===== src/rtl/mux_4.sv =====
// mux_4: result-select stage of the 16-bit RISC datapath.
// Chooses the ALU or shifter result for write-back. The chosen word is
// available combinationally and also in an enable-qualified register,
// together with zero/negative status flags that describe that register.
module mux_4 #(
    parameter int N = 16
) (
    input  logic         clk,
    input  logic         rst,
    input  logic         en,
    input  logic         M4,
    input  logic [N-1:0] ALU_out,
    input  logic [N-1:0] Shift_out,
    output logic [N-1:0] MUX_4_out,
    output logic [N-1:0] MUX_4_q,
    output logic         zero_q,
    output logic         neg_q
);

    logic [N-1:0] word_d, word_q;
    logic         zero_d, zero_q_r;
    logic         neg_d,  neg_q_r;

    // Result select. An unknown select yields an unknown word rather than
    // quietly favouring one source.
    always_comb begin
        MUX_4_out = '0;
        unique case (M4)
            1'b0:    MUX_4_out = ALU_out;
            1'b1:    MUX_4_out = Shift_out;
            default: MUX_4_out = 'x;
        endcase
    end

    // Next state of the output register: capture on enable, otherwise hold.
    // Flags are derived from the same word being captured, so they can
    // never disagree with MUX_4_q.
    always_comb begin
        word_d = word_q;
        zero_d = zero_q_r;
        neg_d  = neg_q_r;
        if (en) begin
            word_d = MUX_4_out;
            zero_d = (MUX_4_out == '0);
            neg_d  = MUX_4_out[N-1];
        end
    end

    // Output register with synchronous reset; reset wins over enable and
    // leaves an all-zero word, hence zero flag set.
    always_ff @(posedge clk) begin
        if (rst) begin
            word_q   <= '0;
            zero_q_r <= 1'b1;
            neg_q_r  <= 1'b0;
        end else begin
            word_q   <= word_d;
            zero_q_r <= zero_d;
            neg_q_r  <= neg_d;
        end
    end

    assign MUX_4_q = word_q;
    assign zero_q  = zero_q_r;
    assign neg_q   = neg_q_r;

endmodule


===== config.mk =====
export PLATFORM = ihp-sg13g2
export DESIGN_NAME = mux_4
export DESIGN_NICKNAME = d
export VERILOG_FILES = /design/src/rtl/mux_4.sv
export SDC_FILE = /design/constraint.sdc
export NUM_CORES = 1
export LEC_CHECK = 0
export BUFFER_PORTS_ARGS = -buffer_cell sg13g2_buf_2
export CORE_UTILIZATION = 40
export DETAILED_ROUTE_END_ITERATION = 12
export PLACE_DENSITY = 0.75
export SLEW_MARGIN = 20
export SYNTH_ARGS = -nofsm -noshare
export SYNTH_HDL_FRONTEND = slang
export SYNTH_SLANG_ARGS = --single-unit
export TNS_END_PERCENT = 50

===== constraint.sdc =====
create_clock -name clk -period 1.4 [get_ports clk]
set_input_delay 0.07 -clock clk [delete_from_list [all_inputs] [get_ports clk]]
set_output_delay 0.07 -clock clk [all_outputs]
set_load 0.02 [all_outputs]

# After elaboration in Yosys (flattened, before gate mapping)
# Index checks and enable logic that the tools add are counted.
[word_totals]
output_inout_bits = 34
register_bits = 18
input_bits = 36
elab_cells = 6
[op_classes]
muxes = 1
bitwise = 1
reduce_logical = 1
[ops]
columns = ["op", "n"]
rows = [
  ["one-hot mux 16 bit (2 select lines)", 1],
  ["zero test 16 bit", 1],
  ["NOT 1 bit", 1],
]

# Longest topological paths before layout
# Gate-level depths: netlist of the first run.
[logic_depth]
ltp_word = 3
mapped_depth = 5
ltp_nobuf = 4

# Worst setup path before layout of the first run
# Ideal clock, no wire load.
[synth_path]
kind = "in2reg"
start = "input Shift_out[3]"
end = "register zero_q_r, in the netlist zero_q"
path_buffers = 0
cell_stages = 4
setup_slack_ns = 0.724
setup_time_ns = 0.118
t_arrival_ns = 0.558
required_time_ns = 1.282
path_cell_list = "nor4_1 nand4_1 a221oi_1 nand2b_1"
[synth_between]
elab_chain_cells = 2
[synth_lines]
columns = ["item", "line", "rtl"]
rows = [
  ["start, declared", "13", "input logic [N-1:0] Shift_out,"],
  ["one-hot mux 16 bit (2 select lines)", "28", "unique case (M4)"],
  ["zero test 16 bit", "44", "zero_d = (MUX_4_out == '0);"],
  ["end signal, assigned", "58", "zero_q_r <= zero_d;"],
  ["end, declared", "21", "logic zero_d, zero_q_r;"],
]
# No other way between the ends.
# A chain may end at the register's enable or synchronous reset.

# Worst setup path in the final report of the first run
[layout_path]
start = "input M4"
end = "output MUX_4_out[14]"
[layout_between]
elab_chain_cells = 2
[layout_lines]
columns = ["item", "line", "rtl"]
rows = [
  ["start, declared", "11", "input logic M4,"],
  ["NOT 1 bit", "28", ""],
  ["one-hot mux 16 bit (2 select lines) (*)", "28", ""],
  ["end, declared", "14", "output logic [N-1:0] MUX_4_out,"],
]
# Mark *: on every way between the ends. The rest lies on a longest branch, timed or not.

==> run summary, run 1 <==
Synthesized area divided by synthesized cell count: 16.5 µm². The setup check on the worst reg-to-reg path leaves a slack of 910 ps. The max-fanout violation count came out at 0. In the synthesized netlist the dominant register cell turns out to be sg13g2_dfrbpq_1. Counting flops and latches in the post-synthesis netlist gives 17. The CTS root buffer was sg13g2_buf_2.

Of the post-synthesis cell area, the dominant cell type holds 46.4%. The clock transition time at the flip-flop clock pins of the worst setup and hold paths was 70 ps; the clock insertion delay at the later pin of the skew report was 180 ps. TritonCTS built the clock tree. For the total clock sinks, the log shows 17.

The number of antenna violations at the first check in global routing is 0, and the number of cells on the worst hold path is 2. The synthesized netlist cell count was 109; the power per standard cell area was 437 nW/µm². The largest single stage delay on the critical path is 200 ps. For this run, the total global-route usage over all layers was measured as 6.72%. Setup violations remaining at the end of the flow were counted as 0. The overflow left after global routing was 0. 0 antenna diodes ended up in the layout. The number of hold violations in the final report came out at 0. The commonest cells after synthesis are 34 x sg13g2_nor2_1, 17 x sg13g2_dfrbpq_1, 17 x sg13g2_nor3_1, 16 x sg13g2_mux2_1, 6 x sg13g2_nor4_1. The die is 102 µm tall. After floorplanning, the core was sized to cover 4290 µm². Hold repair after CTS inserted 0 buffers. The run gives 453 ps as the placement-stage worst setup slack. The flow inserted 0 tap cells. Once the clock tree was built, the setup fixing pass inserted 0 buffers. The clock arrives with 0 ps of skew.

After synthesis the cells add up to 1790 µm². The worst endpoint required time was 1330 ps. The worst setup path is of the in2out kind. The via count of the first global-routing pass is 1069, and the total number of nets in the final design is 238. The number of cells on the worst reg-to-reg path is 2, and the share of synthesized area occupied by flip-flops and latches is 46.4%.

In this run, the number of DRC markers left after iteration 0 of detailed routing was 83. Routability-driven placement finished with a final weighted congestion of 0.496. The flow ran to the end, and the final reports show no timing, DRC or antenna violations. The uppermost layer routed was Metal5.

The worst register-to-register path begins at MUX_4_q[9]. In this run, distinct cell masters in the synthesized netlist total 18. The Yosys warning count was 1. The number of input and output port buffers inserted came out at 69. The run gives 1008 as the count of vias placed by the detailed router. The die covers 10400 µm². Across the run, the number of max-cap violations was 0.

The largest total area in the synthesized netlist belongs to sg13g2_dfrbpq_1. In this run the most critical hold path is launched from rst. The final period utilization was 63.6%; the final count of pins violating max slew was 0. From left edge to right edge, the die measures 102 µm.

Setup repair after global routing left no endpoint under its margin. After clock tree synthesis, the repair step resized 0 gates. The tools report the kind of launch point of the worst setup path as an input pin. Entering global routing, the biggest net connects 9 pins. The detail route stage leaves a number of antenna-violating nets equal to 0. The first global-routing pass estimated 7.43 mm of wire. The worst reg2reg path endpoint was MUX_4_q[9]. The amount of wire on Metal3 after detailed routing was 1.48 mm; the static leakage power was 121 nW. The run gives 70 as the total I/O pin count. For the final routed database, the setup TNS stands at 0 ps. The slew of the pin with the lowest slew margin is 177 ps.

After detailed routing, the number of remaining DRC violations is 0. The critical-path cell with the highest stage delay is sg13g2_mux2_1. The min-delay analysis places its worst path in the category in2reg.

The detailed router put a total of 3.32 mm of wire on Metal2. After detailed routing, the number of vias per cell comes to 4.97. The half-perimeter wire length of the detailed placement result was 4.30 mm; the routed wire length per instance was 24.2 µm.

Total wirelength of the detailed-routed design: 4.91 mm. The tools report the sum of Metal4 wire segment lengths after detailed routing as 94 µm. The critical path goes through buf_2 > buf_1 > buf_1 > mux2_1 > buf_2. The clock passes through at most 2 buffers. Cells fill 59.8% of the core in the end. The total CTS buffers came out at 5. Library cell with the highest instance count after synthesis: sg13g2_nor2_1. For this configuration, the core starts out at a cell density of 41.9%. For the remaining max-slew budget at the tightest pin, the log shows 92.9%. The capture endpoint of the worst hold path was MUX_4_q[10].

Number of H-tree levels: 2. Setup slack on the critical path of the routed design comes to 509 ps. Along the worst path, the maximum fanout reaches 7.

The logs give 2.06 mV for the worst ir drop on vdd and 820 ps for the data arrival time of the critical path. The first detailed-routing pass took 4 iterations. For the maximum frequency from static timing analysis, the log shows 1120 MHz. The run gives 17 as the count of standard-cell rows. Yosys attributes the largest share of cell area to sg13g2_dfrbpq_1 46%, sg13g2_mux2_1 16%, sg13g2_nor2_1 14%.

Compared with the post-synthesis result, the final layout area differs by 42.8%. Ratio of cells with drive above 1 in the final layout: 36.9%. The final period demand of the worst path was 891 ps. The worst setup path is captured at an output pin.
-- critical path, delay by kind of cell --
| family | cells | cell delay (ps) |
|---|---|---|
| mux | 1 | 200 |
| buf+inv | 4 | 550 |
-- sequential cells by signal (all words and copies together), names as in the netlist --
| name | cells |
|---|---|
| MUX_4_q | 16 |
| zero_q | 1 |
-- logic make-up after synthesis --
family	share of synthesized area, %
simple gates	29.3
other cells	0.404
compound gates	1.31
mux	16.2
buf+inv	6.37
flops	46.4
-- power breakdown --
part | total [mW] | internal, mW | switching [mW]
registers | 0.700 | 0.689 | 0.0107
clock network | 0.190 | 0.0774 | 0.113
logic | 0.229 | 0.102 | 0.126
-- layout make-up --
class,count,area [µm²]
Clock buffer,5,45.4
Clock inverter,3,16.3
Fill cell,245,1730
Inverter,2,12.7
Multi-Input combinational cell,81,840
Sequential cell,17,833
Tie cell,17,123
Timing Repair Buffer,78,691
-- per-layer routing --
metal | global-route usage (%) | up-vias
Metal5 | 0 | -
Metal2 | 21.2 | 432
Metal4 | 0 | 2
Metal3 | 7.67 | 19
Metal1 | - | 555
-- worst max path at each step --
stage                            start  cells past startpoint  slack [ps]             to
final                               M4                      5         510  MUX_4_out[14]
after global routing                M4                      5         450   MUX_4_out[6]
after CTS                           M4                      5         510  MUX_4_out[14]
after detailed placement            M4                      6         450         zero_q
after global placement              M4                      6         490         zero_q
after floorplan           Shift_out[3]                      4         720         zero_q
-- stage by stage --
stage	power (mW)	std cells	instance area (µm²)	hold WS (ps)
after CTS	1.13	203	2560	31.6
after floorplan	0.834	125	1910	269
after global routing	1.18	203	2560	16.8
after global placement	0.935	195	2500	239
after detailed placement	0.940	195	2500	242
final	1.12	203	2560	42.9
-- layout by cell type, fill, tap and decap left out --
| cell | instances |
|---|---|
| sg13g2_a21oi_1 | 1 |
| sg13g2_a221oi_1 | 1 |
| sg13g2_buf_1 | 9 |
| sg13g2_buf_2 | 74 |
| sg13g2_dfrbpq_1 | 17 |
| sg13g2_inv_1 | 4 |
| sg13g2_inv_2 | 1 |
| sg13g2_mux2_1 | 16 |
| sg13g2_nand2b_1 | 1 |
| sg13g2_nand3_1 | 2 |
| sg13g2_nand3b_1 | 1 |
| sg13g2_nand4_1 | 1 |
| sg13g2_nor2_1 | 34 |
| sg13g2_nor2b_1 | 1 |
| sg13g2_nor3_1 | 17 |
| sg13g2_nor4_1 | 6 |
| sg13g2_tiehi | 17 |
Note: power is estimated with default switching activity, not from simulation.
==> inputs of run 2 (changes only) <==
- ABC_AREA: unset -> 1
- PLACE_DENSITY: 0.75 -> 0.77
- clock period: 1.4 -> 0.8 ns (I/O delays scaled with it)
==> run 2 against run 1 <==
Combinational power is 94% higher. Critical endpoint is now MUX_4_out[7]. Critical path depth increased by 2. Synthesized area up 7.7%. Clock-buffer cell count is the same. Sequential power increased by 76%. Final area rose by 11%. Synthesized cell count increased by 30%. Worst setup slack worse by 410 ps. Sequential cell count is the same. Via count up 14%.
==> run summary, run 2 <==
In this run the power density over the cells is 701 nW/µm². Static timing analysis puts the maximum clock frequency at 1420 MHz. Using the TritonRoute via totals, the vias-per-cell ratio works out to 4.48. Global-route usage over all layers: 6.53%. Sorting the synthesized cells by area gives the leading types as sg13g2_dfrbpq_1 43%, sg13g2_nand2_1 9.8%, sg13g2_o21ai_1 8.0%. Die outline area: 10900 µm². The final estimated routing congestion in global placement is 0.507. The routed layout has 1151 vias. The run gives 0 as the number of buffers added for setup after CTS. Counting every sink on the clock net gives 17.

For this run, design rule violations remaining after detail routing come to 0. The worst path needs 706 ps of the cycle, external delays included. The register-to-register setup slack was 330 ps. From left edge to right edge, the die measures 105 µm. The tools report the combinational group share of total power as 22.2%. The most used flip-flop cell after synthesis is sg13g2_dfrbpq_1.

For the share of total power in the clock network, the log shows 16.5%. Setup violations remaining at the end of the flow were counted as 0. The tools report the remaining number of nets flagged by the antenna check after routing as 0. The multi-input combinational cells in the finished layout cover a total of 818 µm². For the worst setup path, the data required time is 760 ps.

After clock tree synthesis, the clock-pin slew on the worst setup and hold paths is 60 ps. Per report_power, the sequential group accounts for 61.2% of the total. Placement-stage worst setup slack: -21.1 ps. The via count of the first global-routing pass is 1200. The remaining max-slew budget at the tightest pin was 93.9%. 0 antenna diodes ended up in the layout. The run gives 2.97 mm as the wire length on Metal2. The most critical setup path has its startpoint at M4. In the detailed route, the total length drawn on Metal4 is 43 µm.

In this run the vertical extent of the chip is 105 µm. The run gives 0 as the final count of pins violating max slew. The number of hold violations in the final report is 0.

By count the netlist is led by 26 x sg13g2_nand2_1, 18 x sg13g2_inv_1, 17 x sg13g2_dfrbpq_1, 17 x sg13g2_o21ai_1, 16 x sg13g2_a21oi_1. The maximum number of pins on one net before global-route repair was 9; the number of flip-flops in the largest register was 16. The run gives 1 as the Yosys warning count.

Critical-path cell with the highest stage delay: sg13g2_buf_2. For this run, the register share of the synthesized area comes to 43.1%. Clock skew on the completed layout was measured at 0 ps. The CTS root buffer was sg13g2_buf_2. Across the whole layout, storage elements account for 833 µm².

Compared with the post-synthesis result, the final layout area differs by 47.8%. In this run the core area contains 18 standard-cell rows. Including well taps, the total number of placed cells is 249. In the final design database the tool counted 292 nets. The worst setup margin came out at 94.3 ps. The synthesized netlist cell count is 142, and the net switching power is 461 µW. Setup repair after global routing left no endpoint under its margin.

Counting the fill cells in the layout gives 286. Library cell with the highest instance count after synthesis: sg13g2_nand2_1. Logic depth of the worst path, buffers included: 7.

The final period utilization is 88.2%. The H-tree generated during clock tree synthesis spans 2 levels. The initial utilization of the core area, before any placement, comes to 41.1%.

The run gives 15 as the count of distinct cell types in the synthesized netlist. At the pin with the least slew margin, the transition time is 154 ps. The number of cells on the worst reg-to-reg path is 2. Once layout is complete, the utilization of the core stands at 60.7%.

On the critical path the largest part of the delay comes from buffers and inverters. Post-CTS repair changed the size of 0 cells. The cell repeated most along the worst path was sg13g2_buf_2. Traced cell by cell, the critical path runs through buf_2 > buf_2 > nor2_1 > nand2b_1 > buf_1 > inv_1 > buf_2. Across the VDD grid, the largest voltage drop is 9.91 mV.

The logs give 0 for the max-cap check violation count and 0 for the max-fanout violation count. The total wirelength of the detailed-routed design was 4.84 mm; the data arrival time of the critical path was 670 ps. The worst hold path class is in2reg.

The region available for standard cell placement spans 4700 µm². The library cell used most frequently in the layout, excluding fill and tap cells, is sg13g2_buf_2. The ratio of cells with drive above 1 in the final layout is 35.4%. Internal power comes to 1.54 mW. After detailed routing, the Metal3 layer carries 1.83 mm of wire.

The flow ran to the end, and the final reports show no timing, DRC or antenna violations. The endpoint kind of the worst setup timing path was an output pin. Across the placement rows, the number of tap cells is 0. The library cells used most frequently in the layout, excluding fill and tap cells, are 76 x sg13g2_buf_2, 26 x sg13g2_nand2_1, 26 x sg13g2_buf_1. The sum of buffers and inverters on the critical path came out at 5.

The analysis attributes to cell leakage a power of 129 nW. The most area-hungry cell type in the Yosys netlist is sg13g2_dfrbpq_1. The number of cells on the worst hold path came out at 3. Hold repair after CTS inserted 0 buffers. The source of the worst hold timing path is rst.

In this run the critical register-to-register path is launched from MUX_4_q[7]. First-pass GRT wire length: 7.60 mm. Of the total power, the share spent switching nets is 23.0%. The total CTS buffers was 5; the largest stage delay on the critical path was 140 ps. The first routing iteration left 44 violations.

The synthesized netlist occupies a cell area of 1930 µm². In this run the mean area of a mapped cell was 13.6 µm². Dividing the detail-routed wire length by the instance count gives 18.8 µm. The type of the setup path with the least slack was in2out. TritonCTS built the clock tree. The number of antenna violations at the first check in global routing came out at 0. The clock passes through at most 2 buffers. The count of buffers added on input and output ports is 69.

For the worst-skew pair, the clock arrives at the later sink with an insertion delay of 180 ps. The logs give 70 for the total I/O pin count and 4.29 mm for the half-perimeter wire length of the detailed placement result. The kind of launch point of the worst setup path is an input pin. Of the post-synthesis cell area, the dominant cell type holds 43.1%. Worst-path maximum fanout: 8. The post-route non-filler standard cell count is 257, and the post-synthesis register bit count is 17.

The total overflow left after global routing is 0. The number of iterations in the first detailed-routing pass is 4.
-- run 2: cell count changes in the layout (fill, tap and decap cells not counted), sizes merged, moves of 6 or more --
cell,before,now
nor2,34,14
nand2,0,37
nand2b,1,10
buf,83,105
a21oi,1,16
o21ai,0,17
nor3,17,0
mux2,16,0
inv,5,22
nor4,6,0
-- run 2: final timing paths --
path,end
worst min-delay path,zero_q
worst max-delay path,MUX_4_out[7]
worst min register to register,MUX_4_q[2]
worst max register to register,MUX_4_q[7]
-- run 2: cell type report --
type / count / area share, %
Multi-Input combinational cell: 96 / 28.7
Sequential cell: 17 / 29.2
Tie cell: 17 / 4.32
Clock buffer: 5 / 1.59
Timing Repair Buffer: 100 / 31.6
Inverter: 19 / 4.07
Clock inverter: 3 / 0.572
-- run 2: worst register-to-register path, delay by kind of cell, from the launching register on --
kind               cells  stage delay, ps
AOI/OAI and AO/OA      2             140
DFF                    1             200
-- run 2: cells by family (layout without fill, tap and decap cells) --
logic type             Yosys count  in the layout  share of synthesized area (%)
and+or+nand+nor                 63             63                           26.9
AOI/OAI and AO/OA               33             33                           15.5
buffers and inverters           28            127                           14.2
DFF                             17             17                           43.1
other                            1             17                          0.376
-- run 2: through the flow --
step / total power [mW] / setup TNS (ps) / cell area (µm²) / hold slack, ps
finish: 2.00 / 0 / 2860 / 26.4
global route: 2.11 / 0 / 2860 / 13.8
CTS: 2.02 / 0 / 2860 / 20.9
detailed placement: 1.69 / -21.1 / 2790 / 228
global placement: 1.68 / -7.56 / 2790 / 224
floorplan: 1.49 / 0 / 2050 / 147
-- run 2: per-layer routing --
metal	part of all wire [%]	track usage, %	vias to the layer above
Metal5	0	0	-
Metal3	38	9.16	8
Metal2	61	18.1	479
Metal1	-	-	664
Metal4	0.89	0	0
-- run 2: power by group through the flow --
stage | Sequential [mW] | Combinational (mW) | Clock (mW)
after floorplan | 1.27 | 0.212 | 0
after global placement | 1.24 | 0.442 | 0
after detailed placement | 1.24 | 0.447 | 0
after CTS | 1.23 | 0.449 | 0.345
after global routing | 1.23 | 0.495 | 0.390
final | 1.23 | 0.445 | 0.331
==> inputs of run 3 (changes only) <==
- ABC_AREA: 1 -> unset
- PLACE_DENSITY: 0.77 -> 0.78
==> run 3 against run 2 <==
Die area is 4.8% lower. Clock power rose by 2%. Worst setup slack better by 52 ps. Wire length grew 8.8%. Clock skew is the same. Largest power group unchanged.
==> run summary, run 3 (synthesis gave the netlist of run 1 again) <==
The max-cap check violation count was 0; the number of flip-flops in the largest register was 16. The max-fanout violation count is 0. The final non-filler cell area came out at 2590 µm². The worst setup path is captured at an output pin.

The tools report the global-route usage over all layers as 7.00%. The tools report the number of instances resized during post-cts repair as 0. The die span in x came out at 102 µm. Across the whole layout, storage elements account for 833 µm². The floorplan step set the die height to 102 µm. For this block, wires on Metal2 add up to 3.39 mm. The remaining max-slew budget at the tightest pin is 92.7%, and the worst endpoint required time is 760 ps. The slew of the pin with the lowest slew margin works out to 184 ps. In the layout the commonest cells are 75 x sg13g2_buf_2, 34 x sg13g2_nor2_1, 17 x sg13g2_dfrbpq_1, 17 x sg13g2_tiehi, 17 x sg13g2_nor3_1. The cell that appears most often on the critical path is sg13g2_buf_2.

The post-synthesis to final-layout area growth came out at 44.6%. In the routed layout, each cell is associated on average with a via count of 5.50. The initial standard-cell utilization of the core was 41.9%; the worst-path maximum fanout was 8. The worst hold path class was in2reg. After floorplanning, the core was sized to cover 4290 µm². The library cell used most frequently in the layout, excluding fill and tap cells, is sg13g2_buf_2. The H-tree was split into 2 levels. The final count of pins violating max slew is 0, and the total number of nets in the final design is 240. Once detail routing completed, the nets flagged for antenna violations numbered 0.

The logs give 279 µm for the sum of Metal4 wire segment lengths after detailed routing and 0 ps for the clock skew. The tree is rooted in a sg13g2_buf_2. Final hold analysis gives a worst-case slack of 34.2 ps. The number of antenna violations at the first check in global routing came out at 0. TritonCTS built the clock tree. Summed over all nets, wire length on Metal3 after detailed routing comes to 1.60 mm.

The first-pass GRT wire length is 7.80 mm. The clock passes through at most 2 buffers. Dividing the detail-routed wire length by the instance count gives 25.7 µm. STA puts the critical path data arrival time at 610 ps. The slowest stage of the critical path is the sg13g2_mux2_1 cell. The floorplan has 17 rows. The final period demand of the worst path is 653 ps, and the maximum frequency from static timing analysis is 1530 MHz. The multi-input combinational cells in the finished layout cover a total of 840 µm².

The die outline area was 10400 µm²; the ratio of cells with drive above 1 in the final layout was 37.6%. The number of input and output port buffers inserted is 69, and the clock transition time at the flip-flop clock pins of the worst setup and hold paths is 60 ps. The congestion estimate from routability-driven global placement came to 0.538.

The maximum number of pins on one net before global-route repair was 9. The DRC violations left came out at 0. The run finished with clean final reports. For the clock insertion delay at the later pin of the skew report, the log shows 190 ps. By startpoint and endpoint, the worst setup path is classified as in2out. The tools report the number of tap instances as 0. The largest stage delay on the critical path came out at 190 ps. The kind of launch point of the worst setup path is an input pin. Clock tree synthesis inserted a total of 5 buffers. The logs give 3.88 mV for the worst ir drop on vdd and 4 for the number of iterations in the first detailed-routing pass.

Setup violations remaining at the end of the flow were counted as 0. The total I/O pin count is 70, and the overflow left after global routing is 0. Cell area after placement: 2530 µm². After layout, the worst path uses 81.7% of the clock period.

The number of buffers added for setup after CTS is 0. For this design the ratio of total power to cell area is 762 nW/µm². The tools report the total clock sinks as 17. The via count of the first global-routing pass came out at 1106. The detailed router finished its first iteration with 83 violations. The signal on the critical path passes through buf_2 > buf_8 > buf_1 > mux2_1 > buf_2.

The tools report the number of hold violations in the final report as 0. For the count of vias placed by the detailed router, the log shows 1127. Number of antenna cells inserted: 0. The half-perimeter wire length of the detailed placement result came out at 4.66 mm. The layout filler cell count is 248, and the final total power is 1.98 mW. Setup repair after global routing left no endpoint under its margin. Adding up every negative setup slack in the final design gives 0 ps. The logs give 116 nW for the static leakage power and 0 for the number of hold buffers added after CTS. The total wirelength of the detailed-routed design came out at 5.27 mm.
[run 3: cell types whose count changed in the layout (fill, tap and decap cells not counted), sizes merged, moves of 6 or more]
cell / previous run / this run
nand2: 37 / 0
buf: 105 / 85
nor2: 14 / 34
inv: 22 / 5
nor3: 0 / 17
o21ai: 17 / 0
mux2: 0 / 16
a21oi: 16 / 1
nand2b: 10 / 1
nor4: 0 / 6
[run 3: area by class of cell]
cell class,count,share of cell area [%]
Clock inverter,3,0.629
Inverter,2,0.490
Clock buffer,5,1.75
Sequential cell,17,32.1
Timing Repair Buffer,80,27.9
Tie cell,17,4.76
Multi-Input combinational cell,81,32.4
[run 3: critical path: cells and delay by family]
kind	cells	cell delay, ps
buffers and inverters	4	390
muxes	1	190
[run 3: path summary, 6_finish.rpt]
check                           cells past startpoint  slack, ps        from            to
worst min register to register                      2        320  MUX_4_q[3]    MUX_4_q[3]
worst min-delay path                                2         30         rst   MUX_4_q[15]
worst max-delay path                                5        150          M4  MUX_4_out[6]
worst max register to register                      2        300  MUX_4_q[4]    MUX_4_q[4]
[run 3: metal layers]
layer / vias up / track usage [%] / share of wire (%)
Metal1: 560 / - / -
Metal2: 511 / 22.8 / 64
Metal3: 56 / 7.30 / 30
Metal4: 0 / 0.234 / 5.3
Metal5: - / 0 / 0
[run 3: through the flow]
stage	util, %	setup WS [ps]	cells
4_1_cts	60.5	149	205
3_5_place_dp	59.1	-18.9	197
2_1_floorplan	-	154	125
5_1_grt	60.5	117	205
6_report	60.5	147	205
3_3_place_gp	59.1	-24.9	197
[run 3: where the power goes]
part / internal, mW / switching, mW
sequential: 1.21 / 0.0188
combinational: 0.186 / 0.228
clock: 0.136 / 0.203
